[src/rtl/note_sequencer.sv]
// Song-playback sequencer: walks note addresses, absorbs the selector read latency and releases one note per beat.
// Optional NOTE_SEQ_END_MARKER_EN: an all-ones captured note ends the song early without being emitted.
//
// state     | meaning
// ----------+---------------------------------------------------------
// IDLE      | no song since reset; waiting for start
// FETCH     | addr presented, counting out the selector read latency
// WAIT_BEAT | note captured in note_hold, waiting for a beat to emit
// DONE      | last note emitted (or end marker hit); start replays
module note_sequencer #(
    parameter int ADDR_WIDTH = 6,
    parameter int DATA_WIDTH = 4,
    parameter int SONG_LEN   = 64,
    parameter int LATENCY    = 2
) (
    input  logic                  clk,
    input  logic                  rst,
    input  logic                  start,
    input  logic                  pause,
    input  logic                  beat_tick,
    input  logic [1:0]            level_num,
    input  logic [DATA_WIDTH-1:0] note_in,
    output logic [ADDR_WIDTH-1:0] addr,
    output logic [1:0]            level_sel,
    output logic [DATA_WIDTH-1:0] note_out,
    output logic                  note_valid,
    output logic                  beat_overrun,
    output logic                  busy,
    output logic                  done
);

    localparam int CNT_W = $clog2(LATENCY + 2);
    localparam logic [ADDR_WIDTH-1:0] LAST_ADDR = ADDR_WIDTH'(SONG_LEN - 1);
    localparam logic [CNT_W-1:0]      CNT_CAPTURE = CNT_W'(LATENCY);

    typedef enum logic [1:0] {IDLE, FETCH, WAIT_BEAT, DONE} state_t;

    state_t                state, state_nx;
    logic [CNT_W-1:0]      cnt, cnt_nx;
    logic                  pending, pending_nx;
    logic [DATA_WIDTH-1:0] note_hold, note_hold_nx;
    logic [DATA_WIDTH-1:0] note_out_nx;
    logic [ADDR_WIDTH-1:0] addr_nx;
    logic [1:0]            level_sel_nx;
    logic                  note_valid_nx, beat_overrun_nx;
    logic                  tick_live, beat, is_marker;

    assign tick_live = beat_tick & ~pause;

`ifdef NOTE_SEQ_END_MARKER_EN
    assign is_marker = &note_hold;
`else
    assign is_marker = 1'b0;
`endif

    always_comb begin
        state_nx        = state;
        cnt_nx          = cnt;
        pending_nx      = pending;
        note_hold_nx    = note_hold;
        note_out_nx     = note_out;
        addr_nx         = addr;
        level_sel_nx    = level_sel;
        note_valid_nx   = 1'b0;
        beat_overrun_nx = 1'b0;
        beat            = 1'b0;
        unique case (state)
            IDLE, DONE: begin
                if (start) begin
                    addr_nx      = '0;
                    level_sel_nx = level_num;
                    cnt_nx       = '0;
                    pending_nx   = 1'b0;
                    state_nx     = FETCH;
                end
            end
            FETCH: begin
                cnt_nx = cnt + 1'b1;
                // one-deep beat buffer; a second beat in the same fetch is lost
                if (tick_live) begin
                    if (pending) beat_overrun_nx = 1'b1;
                    else         pending_nx      = 1'b1;
                end
                if (cnt == CNT_CAPTURE) begin
                    note_hold_nx = note_in;
                    state_nx     = WAIT_BEAT;
                end
            end
            WAIT_BEAT: begin
                beat = tick_live | pending;
                if (beat) begin
                    pending_nx = 1'b0;
                    if (is_marker) begin
                        state_nx = DONE;
                    end else begin
                        note_out_nx   = note_hold;
                        note_valid_nx = 1'b1;
                        // finishing wins over the increment so addr never wraps
                        if (addr == LAST_ADDR) begin
                            state_nx = DONE;
                        end else begin
                            addr_nx  = addr + 1'b1;
                            cnt_nx   = '0;
                            state_nx = FETCH;
                        end
                    end
                end
            end
            default: state_nx = IDLE;
        endcase
    end

    always_ff @(posedge clk) begin
        if (rst) begin
            state        <= IDLE;
            cnt          <= '0;
            pending      <= 1'b0;
            note_hold    <= '0;
            note_out     <= '0;
            addr         <= '0;
            level_sel    <= '0;
            note_valid   <= 1'b0;
            beat_overrun <= 1'b0;
            busy         <= 1'b0;
            done         <= 1'b0;
        end else begin
            state        <= state_nx;
            cnt          <= cnt_nx;
            pending      <= pending_nx;
            note_hold    <= note_hold_nx;
            note_out     <= note_out_nx;
            addr         <= addr_nx;
            level_sel    <= level_sel_nx;
            note_valid   <= note_valid_nx;
            beat_overrun <= beat_overrun_nx;
            busy         <= (state_nx == FETCH) || (state_nx == WAIT_BEAT);
            done         <= (state_nx == DONE);
        end
    end

endmodule

[config.mk]
export PLATFORM = asap7
export DESIGN_NAME = note_sequencer
export DESIGN_NICKNAME = d
export VERILOG_FILES = /design/src/rtl/note_sequencer.sv
export SDC_FILE = /design/constraint.sdc
export NUM_CORES = 1
export LEC_CHECK = 0
export BUFFER_PORTS_ARGS = -buffer_cell BUFx2_ASAP7_75t_R
export CAP_MARGIN = 15
export CORE_ASPECT_RATIO = 1.2
export CORE_MARGIN = 2
export CORE_UTILIZATION = 30
export CORNER = BC
export DETAILED_ROUTE_END_ITERATION = 6
export PLACE_DENSITY = 0.56
export SLEW_MARGIN = 0
export SYNTH_ARGS = -nofsm -noshare
export SYNTH_HDL_FRONTEND = slang
export SYNTH_SLANG_ARGS = --single-unit
export TNS_END_PERCENT = 5
[constraint.sdc]
# times in ps, capacitances in fF
create_clock -name clk -period 510 [get_ports clk]
set_clock_uncertainty 10 [all_clocks]
set_input_delay 102 -clock clk [delete_from_list [all_inputs] [get_ports clk]]
set_output_delay 102 -clock clk [all_outputs]
set_load 2 [all_outputs]
==> results by group, run 1 <==
Flow run
  • Maxcap violations: 0

Clocking
  • CTS tree: done
  • Post-CTS setup repair buffer count: 0
  • CTS Hold Bufs: 0
  • H-tree depth: 1
  • Gates resized, CTS repair: 0
  • CTS buffer count: 3
  • Maximum buffer depth of the clock tree: 2
  • Worst skew pair latency: 37 ps
  • Clock Sinks: 25
  • Clock Pin Slew Worst Setup and Hold Paths: 31 ps
  • Root buf cell: BUFx2

Worst setup path
  • Worst-path cell chain: INVx1, BUFx2
  • Worst setup EP type: output pin
  • WP data arrival: 135 ps
  • Crit-path max cell delay: 60 ps
  • Startpoint Class: register
  • Crit Path Class: register to output pin
  • CP max stage cell: DFFHQNx1
  • Critical Path Fanout Max: 8
  • CP required: 398 ps

Logic synthesis
  • Warnings from Yosys: 1
  • Synth top area cells: DFFHQNx1, OA211x2, INVx1
  • Synth Instances: 140
  • Yosys top cell by area: DFFHQNx1
  • Flops & latches, synth: 25
  • Top_reg_cell synth: DFFHQNx1
  • Top-count cell post-synth: DFFHQNx1
  • Post-synthesis average cell area: 0.129 µm²
  • Post-synth top cells: DFFHQNx1, INVx1, NAND2x1
  • Asr flop ratio synth: 0%
  • Yosys top cell area share: 40.5%
  • Post-synth net total: 151
  • Register area share after synthesis: 40.5%
  • Mapped Area: 18.0 µm²
  • Post-synth cell types: 30

Finish
  • Fill count: 320
  • Antenna cells: 0
  • Layout Nets: 173
  • Finished Layout Cells: 221
  • Area delta synth->final: 18.7%
  • Layout cell share with drive strength beyond 1: 36.6%
  • Final instance area: 21.4 µm²

Timing
  • Worst slew pin tran: 104 ps
  • Slew headroom: 67.6%
  • Fmax: 4050 MHz
  • Setup TNS: 0 ps
  • RSZ-0062 raised after global routing: false
  • Tmin final: around 250 ps
  • Slew Limit Fails: 0
  • Final WS setup: 263 ps
  • Final hold viol count: 0
  • Final setup fails: 0
  • Tcrit/Tclk final: 48.4%

Pwr
  • P_leak: 12.5 nW
  • Sequential share of power: between 50% and 60%
  • Clock power share: 31.9%
  • Max VDD drop: around 0.0011 V
  • Internal: 105 µW
  • NetSw: 33.5 µW
  • Power density over the cells: 6500 nW/µm²
  • Total Power Consumption: 139 µW
  • Switch share: 24.1%
  • Comb pwr share: between 10% and 20%

Routing
  • DRT iter0 DRCs: 4
  • Antenna-violating nets left: 0
  • TritonRoute pass-1 iters: 2
  • Avg WL per Cell: 1.58 µm
  • Vias: 1,267
  • Total Wirelength: 350 µm
  • DR vias/cell: ~5.7
  • Drc violations: 0

Floorplanning
  • I/O pin count: 27
  • Die Y: 12.5 µm
  • Site row count: 30
  • Die Wd: 11.1 µm
  • Die area: 138 µm²
  • Initial Utilization: 31.7%
  • Total core area: 56.9 µm²

Place
  • Total placed cells including tap cells: 217
  • Place WS: 268 ps
  • DP Area: 20.9 µm²
  • Routability cong.: 0.502
  • IO buf count: 26
  • Post-DP HPWL: 277 µm

GRT
  • First-pass GRT wire length: 560 µm
  • Global route overflow: 0
  • Vias in the first global route: 1,213
  • Largest net degree at the start of global routing: 22
  • GRT Total Usage: 3.14%

Status
  • Status: finished clean

Min path
  • Min-Delay Path Class: register to register
-- area by class of cell --
class	count	area (µm²)	share of cell area (%)
repair buffers	26	1.90	8.87
flip-flops and latches	25	7.29	34.1
inverters	25	1.12	5.25
well taps	60	1.75	8.19
multi-input cells	81	8.86	41.5
clock buffers	4	0.452	2.11
-- per-layer routing --
metal / up-vias / GRT usage (%) / routed length, µm
M1: 512 / - / -
M3: 62 / 6.53 / 169
M6: 0 / 0 / 0
M5: 0 / 1.27 / 18
M7: - / 0 / 0
M4: 21 / 1.16 / 24
M2: 672 / 6.26 / 136
-- cells in the final DEF, fill, tap and decap left out, types with 6 or more instances in the layout --
master,Yosys,layout
AND2x2,6,6
AND3x1,7,7
AO21x1,6,6
BUFx2,4,29
DFFHQNx1,25,25
INVx1,24,24
NAND2x1,12,12
NOR2x1,6,6
OA211x2,11,11
-- worst max-delay path: cells and delay by family (launching register included) --
kind	cells	cell delay [ps]
DFF	1	60
buffers and inverters	2	38
-- sequential cells by signal, indices dropped and copies added (netlist names) --
signal / cells
addr: 6
note_out: 4
level_sel: 2
cnt: 2
note_hold: 4
busy: 1
beat_overrun: 1
done: 1
state: 2
note_valid: 1
pending: 1
-- logic make-up (layout without fill, tap and decap cells) --
group                  Yosys count  after routing  share of synthesized area, %
AO/OA/AOI/OAI                   34             34                          23.9
XOR/XNOR                         3              3                          2.67
buffers and inverters           34             55                          10.3
flip-flops                      25             25                          40.5
AND/OR/NAND/NOR                 44             44                          22.7
-- path summary, 6_finish.rpt --
check                  startpoint              endpoint  slack [ps]  cells past startpoint
max          addr[0]$_SDFFE_PP0P_               addr[0]         263                      2
min          pending$_SDFFE_PP0P_  pending$_SDFFE_PP0P_          33                      1
max reg2reg   state[1]$_SDFF_PP0_       busy$_SDFF_PP0_         287                      5
min reg2reg  pending$_SDFFE_PP0P_  pending$_SDFFE_PP0P_          33                      1
-- power by group through the flow --
stage	clock, mW	combinational (mW)	sequential (mW)
after floorplan	0	0.0148	0.0795
after global placement	0	0.0170	0.0803
after detailed placement	0	0.0173	0.0803
after CTS	0.0449	0.0173	0.0774
after global routing	0.0477	0.0181	0.0776
final	0.0443	0.0172	0.0774
-- stage by stage --
| stage | hold WS [ps] | utilization [%] |
|---|---|---|
| final | 32.6 | 37.6 |
| after global routing | 34.5 | 37.6 |
| after CTS | 32.8 | 37.6 |
| after detailed placement | 30.8 | 36.8 |
| after global placement | 30.8 | 36.8 |
| after floorplan | 29.0 | - |
No activity file was read; power rests on OpenSTA's default activity.
==> inputs of run 2 (changes only) <==
==> constraint.sdc (replaced) <==
# times in ps, capacitances in fF
create_clock -name clk -period 250 [get_ports clk]
set_clock_uncertainty 10 [all_clocks]
set_input_delay 50 -clock clk [delete_from_list [all_inputs] [get_ports clk]]
set_output_delay 50 -clock clk [all_outputs]
set_load 2 [all_outputs]
==> run 2 against run 1 <==
  * Count of clock-buffer cells in the layout unchanged
  * Non-clock buffer count up 1
  * Die area unchanged
  * Power up 100%
  * Critical path type unchanged
  * Cell count up 0.45%
  * Largest power group unchanged
  * First-iteration DRC count rose to 4.8 times the previous value
  * Critical path depth unchanged
==> results by group, run 2 (synthesis results as in run 1) <==
Place
  • Post-DP HPWL: 278 µm (was 277 µm)
  • DP Area: 21.0 µm² (was 20.9 µm²)
  • IO buf count: 26 (unchanged)
  • Routability cong.: 0.492 (was 0.502)

Pwr
  • Sequential share of power: 55.5% (was 55.7%)
  • Max VDD drop: 0.00250 V (was 0.00108 V)
  • Switch share: 24.4% (was 24.1%)
  • Internal: 215 µW (was 105 µW)
  • Power density over the cells: 13,300 nW/µm² (was 6500 nW/µm²)
  • P_leak: 12.6 nW (was 12.5 nW)
  • Total Power Consumption: 285 µW (was 139 µW)
  • Clock power share: 32.2% (was 31.9%)
  • NetSw: 69.4 µW (was 33.5 µW)
  • Comb pwr share: 12.4% (about the same)

Worst setup path
  • Crit Path Class: register to output pin (unchanged)
  • WP data arrival: 139 ps (was 135 ps)
  • Worst-path cell chain: INVx1, BUFx2 (unchanged)
  • CP max stage cell: DFFHQNx1 (unchanged)
  • Worst setup EP type: output pin (unchanged)
  • CP required: 190 ps (was 398 ps)
  • Critical path's top delay family: flip-flops (unchanged)
  • Crit-path max cell delay: 60 ps (about the same)
  • Worst reg2reg path startpoint: state[1]$_SDFF_PP0_ (unchanged)
  • Startpoint Class: register (unchanged)
  • Critical Path Fanout Max: 8 (unchanged)
  • Worst setup startpoint: addr[0]$_SDFFE_PP0P_ (unchanged)
  • CP bufs+invs: 2 (unchanged)

Finish
  • Layout cell share with drive strength beyond 1: 37.0% (was 36.6%)
  • Final instance area: 21.5 µm² (was 21.4 µm²)
  • Layout Nets: 174 (was 173)
  • Post-layout util: 37.7% (was 37.6%)
  • Regs by FF count: addr x6, note_hold x4, note_out x4 (unchanged)
  • Largest register FFs: 6 (unchanged)
  • Reg with most FFs: addr (unchanged)
  • Most frequent cells in the layout: BUFx2, DFFHQNx1, INVx1 (unchanged)
  • Total area of sequential cells: 7.29 µm² (unchanged)
  • Antenna cells: 0 (unchanged)
  • Area delta synth->final: 19.2% (was 18.7%)
  • Fill count: 295 (was 320)
  • Commonest non-fill, non-tap cell in the layout: BUFx2 (unchanged)
  • Multi-input gate area: 8.86 µm² (unchanged)

Routing
  • Total Wirelength: 350 µm (unchanged)
  • DR vias/cell: 5.64 (was 5.73)
  • Drc violations: 0 (unchanged)
  • DRT iter0 DRCs: 19 (was 4)
  • Avg WL per Cell: 1.58 µm (about the same)
  • Antenna-violating nets left: 0 (unchanged)
  • Vias: 1,253 (was 1,267)
  • TritonRoute pass-1 iters: 2 (unchanged)

Timing
  • Setup TNS: 0 ps (unchanged)
  • Worst slew pin tran: 98.8 ps (was 104 ps)
  • Tmin final: 199 ps
  • Slew headroom: 69.1% (was 67.6%)
  • Slew Limit Fails: 0 (unchanged)
  • Tcrit/Tclk final: about four fifths
  • Fmax: 5030 MHz
  • Final hold viol count: 0 (unchanged)
  • Final setup fails: 0 (unchanged)
  • RSZ-0062 raised after global routing: false (unchanged)

Clocking
  • Root buf cell: BUFx2 (unchanged)
  • Gates resized, CTS repair: 0 (unchanged)
  • CTS Hold Bufs: 0 (unchanged)
  • CTS tree: done (unchanged)
  • Clock Pin Slew Worst Setup and Hold Paths: 32 ps (was 31 ps)
  • Post-CTS setup repair buffer count: 0 (unchanged)
  • Clock Sinks: 25 (unchanged)
  • Maximum buffer depth of the clock tree: 2 (unchanged)
  • H-tree depth: 1 (unchanged)
  • CTS buffer count: 3 (unchanged)
  • Worst skew pair latency: 37 ps (about the same)

GRT
  • Vias in the first global route: 1,214 (was 1,213)
  • Largest net degree at the start of global routing: 22 (unchanged)
  • First-pass GRT wire length: 561 µm (was 560 µm)
  • Global route overflow: 0 (unchanged)
  • GRT Total Usage: 3.07% (was 3.14%)

Min path
  • Hold Startpoint: rst (was pending$_SDFFE_PP0P_)
  • Min-Delay Path Class: input port to register (was register to register)

Flow run
  • Maxcap violations: 0 (unchanged)

Floorplanning
  • Die Y: 12.5 µm (unchanged)
  • Initial Utilization: 31.7% (unchanged)
  • Die Wd: 11.1 µm (unchanged)
  • I/O pin count: 27 (unchanged)
  • Site row count: 30 (unchanged)
  • Die area: 138 µm² (unchanged)
  • Total core area: 56.9 µm² (unchanged)

Status
  • Status: finished clean (unchanged)
## run 2: cell types whose count changed in the layout (fill, tap and decap cells not counted), sizes merged
cell	delta
BUF	+1
## run 2: final timing paths
path | to | cells past startpoint | slack, ps
hold / removal | cnt[0]$_SDFFE_PP0P_ | 2 | 15
setup reg to reg | addr[2]$_SDFFE_PP0P_ | 5 | 52
setup / recovery | addr[0] | 2 | 51
hold reg to reg | pending$_SDFFE_PP0P_ | 1 | 32
## run 2: area by class of cell
type	instances	area share (%)
multi-input cells	81	41.3
flip-flops and latches	25	34.0
repair buffers	27	9.24
well taps	60	8.15
inverters	25	5.23
clock buffers	4	2.11
## run 2: metal layers
layer  share of wire (%)  track usage, %  vias to the layer above  wire, µm
M7                     0               0                        -         0
M6                     0               0                        0         0
M5                   4.6            1.18                        0        16
M4                   6.3            1.22                       20        22
M3                    47            6.15                       59       166
M2                    41            6.34                      660       145
M1                     -               -                      514         -
## run 2: through the flow
stage          worst slack (ps)  std cells  hold WS [ps]
4_1_cts                    49.9        222          15.6
6_report                   51.2        222          15.3
5_1_grt                    46.1        222          15.5
3_5_place_dp               53.2        218          30.9
3_3_place_gp               54.9        218          30.5
2_1_floorplan              44.6        140          29.0
## run 2: power groups by stage
stage | logic [mW] | clock network [mW] | registers, mW
4_1_cts | 0.0353 | 0.0930 | 0.158
3_5_place_dp | 0.0353 | 0 | 0.164
5_1_grt | 0.0369 | 0.0964 | 0.158
6_report | 0.0352 | 0.0916 | 0.158
2_1_floorplan | 0.0302 | 0 | 0.162
3_3_place_gp | 0.0351 | 0 | 0.164
==> inputs of run 3 (changes only) <==
==> constraint.sdc (replaced) <==
# times in ps, capacitances in fF
create_clock -name clk -period 200 [get_ports clk]
set_clock_uncertainty 10 [all_clocks]
set_input_delay 40 -clock clk [delete_from_list [all_inputs] [get_ports clk]]
set_output_delay 40 -clock clk [all_outputs]
set_load 2 [all_outputs]
==> run 3 against run 2 <==
  * Non-clock buffer count up 8
  * Worst hold slack worse by 11 ps
  * Sequential power increased by 23%
  * Register-to-register slack lost 36 ps
  * Sequential share of layout area is 1.3 points lower
  * Sequential cell count is the same
  * Clock power rose by 65%
  * Worst setup slack lost 38 ps
  * Routed wire length grew 5.1%
  * Combinational power increased by 37%
  * Power is 39% higher
  * Critical path type unchanged
  * Highest routed layer unchanged
==> results by group, run 3 (synthesis results as in run 1) <==
Status
  • Status: finished clean (unchanged)

Timing
  • Slew Limit Fails: 0 (unchanged)
  • Final WS setup: 12.9 ps (was 51.2 ps)
  • Worst slew pin tran: 65.8 ps (was 98.8 ps)
  • Final hold viol count: 0 (unchanged)
  • Final setup fails: 0 (unchanged)
  • RSZ-0062 raised after global routing: false (unchanged)
  • Slew headroom: 79.4% (was 69.1%)
  • Tcrit/Tclk final: 93.6%
  • WHS: 4.59 ps (was 15.3 ps)
  • Tmin final: 187 ps
  • Fmax: about 5300 MHz
  • Setup TNS: 0 ps (unchanged)

Pwr
  • P_leak: 13.9 nW (was 12.6 nW)
  • Total Power Consumption: 395 µW (was 285 µW)
  • NetSw: 91.0 µW (was 69.4 µW)
  • Clock power share: 38.2% (was 32.2%)
  • Power density over the cells: 17,600 nW/µm² (was 13,300 nW/µm²)
  • Switch share: 23.1% (was 24.4%)
  • Max VDD drop: 0.00579 V (was 0.00250 V)
  • Sequential share of power: 49.5% (was 55.5%)
  • Internal: 304 µW (was 215 µW)
  • Comb pwr share: 12.3% (was 12.4%)

Worst setup path
  • Crit-path max cell delay: 48 ps (was 60 ps)
  • WP data arrival: 137 ps (was 139 ps)
  • CP max stage cell: DFFHQNx1 (unchanged)
  • Worst-path cell chain: BUFx3, INVx1, BUFx2 (was INVx1, BUFx2)
  • CP required: 150 ps (was 190 ps)
  • Crit Path Class: register to output pin (unchanged)
  • Critical Path Fanout Max: 6 (was 8)
  • Worst setup EP type: output pin (unchanged)
  • Startpoint Class: register (unchanged)

Clocking
  • CTS buffer count: 3 (unchanged)
  • Post-CTS setup repair buffer count: 0 (unchanged)
  • Worst skew pair latency: 39 ps (was 37 ps)
  • Clock Sinks: 25 (unchanged)
  • Root buf cell: BUFx2 (unchanged)
  • H-tree depth: 1 (unchanged)
  • CTS Hold Bufs: 0 (unchanged)
  • Maximum buffer depth of the clock tree: 2 (unchanged)
  • Gates resized, CTS repair: 0 (unchanged)
  • CTS tree: done (unchanged)
  • Clock Pin Slew Worst Setup and Hold Paths: 33 ps (was 32 ps)

Routing
  • Drc violations: 0 (unchanged)
  • Antenna-violating nets left: 0 (unchanged)
  • Total Wirelength: 368 µm (was 350 µm)
  • Detailed-routing wirelength on M2: 140 µm (was 145 µm)
  • Vias: 1,296 (was 1,253)
  • M3 WL post-DR: 181 µm (was 166 µm)
  • TritonRoute pass-1 iters: 2 (unchanged)
  • M4 WL: 30 µm (was 22 µm)
  • DRT iter0 DRCs: 6 (was 19)
  • Avg WL per Cell: 1.60 µm (was 1.58 µm)
  • DR vias/cell: 5.63 (was 5.64)

Finish
  • Antenna cells: 0 (unchanged)
  • Largest register FFs: 6 (unchanged)
  • Final instance area: 22.4 µm² (was 21.5 µm²)
  • Regs by FF count: addr x6, note_hold x4, note_out x4 (unchanged)
  • Post-layout util: 39.4% (was 37.7%)
  • Commonest non-fill, non-tap cell in the layout: BUFx2 (unchanged)
  • Finished Layout Cells: 230 (was 222)
  • Most frequent cells in the layout: BUFx2, INVx1, DFFHQNx1 (was BUFx2, DFFHQNx1, INVx1)
  • Layout Nets: 182 (was 174)
  • Reg with most FFs: addr (unchanged)
  • Layout cell share with drive strength beyond 1: 40.6% (was 37.0%)
  • Area delta synth->final: 24.3% (was 19.2%)

Min path
  • Min-Delay Path Class: input port to register (unchanged)

GRT
  • Largest net degree at the start of global routing: 16 (was 22)
  • Vias in the first global route: 1,214 (unchanged)
  • Global route overflow: 0 (unchanged)
  • First-pass GRT wire length: 586 µm (was 561 µm)
  • GRT Total Usage: 3.31% (was 3.07%)

Place
  • Post-DP HPWL: 294 µm (was 278 µm)
  • Total placed cells including tap cells: 226 (was 218)
  • Routability cong.: 0.510 (was 0.492)
  • DP Area: 21.7 µm² (was 21.0 µm²)
  • IO buf count: 26 (unchanged)
  • Place WS: 17.6 ps (was 53.2 ps)

Floorplanning
  • Die Y: 12.5 µm (unchanged)
  • Site row count: 30 (unchanged)
  • Die area: 138 µm² (unchanged)
  • I/O pin count: 27 (unchanged)
  • Total core area: 56.9 µm² (unchanged)
  • Die Wd: 11.1 µm (unchanged)
  • Initial Utilization: 31.7% (unchanged)

Flow run
  • Maxcap violations: 0 (unchanged)
## run 3: cell types whose count changed in the layout (fill, tap and decap cells not counted), sizes merged
cell,change
BUF,+8
## run 3: critical path: cells and delay by family, from the launching register on
| family | cells | cell delay (ps) |
|---|---|---|
| DFF | 1 | 48 |
| buffers and inverters | 3 | 51 |
## run 3: layout make-up
| class | count | area, µm² |
|---|---|---|
| clock buffer | 4 | 0.656 |
| timing repair buffer | 35 | 2.68 |
| fill | 283 | 34.5 |
| tap | 60 | 1.75 |
| multi-input combinational | 81 | 8.86 |
| inverter | 25 | 1.12 |
| sequential | 25 | 7.30 |
## run 3: path summary, 6_finish.rpt
check                       start                   end  slack [ps]  cells after the start
max          addr[0]$_SDFFE_PP0P_               addr[0]          13                      3
min reg2reg  pending$_SDFFE_PP0P_  pending$_SDFFE_PP0P_          34                      1
max reg2reg  addr[3]$_SDFFE_PP0P_  addr[0]$_SDFFE_PP0P_          17                      5
min                           rst   cnt[0]$_SDFFE_PP0P_           5                      2
## run 3: power by group through the flow
stage	registers (mW)	logic [mW]	clock network (mW)
final	0.195	0.0484	0.151
after global routing	0.196	0.0511	0.157
after global placement	0.203	0.0480	0
after floorplan	0.203	0.0377	0
after detailed placement	0.203	0.0485	0
after CTS	0.196	0.0487	0.153
## run 3: per-layer routing
| layer | GRT usage (%) | share of wire (%) |
|---|---|---|
| M7 | 0 | 0 |
| M6 | 0 | 0 |
| M5 | 1.24 | 4.1 |
| M4 | 1.42 | 8.2 |
| M3 | 6.85 | 49 |
| M2 | 6.55 | 38 |
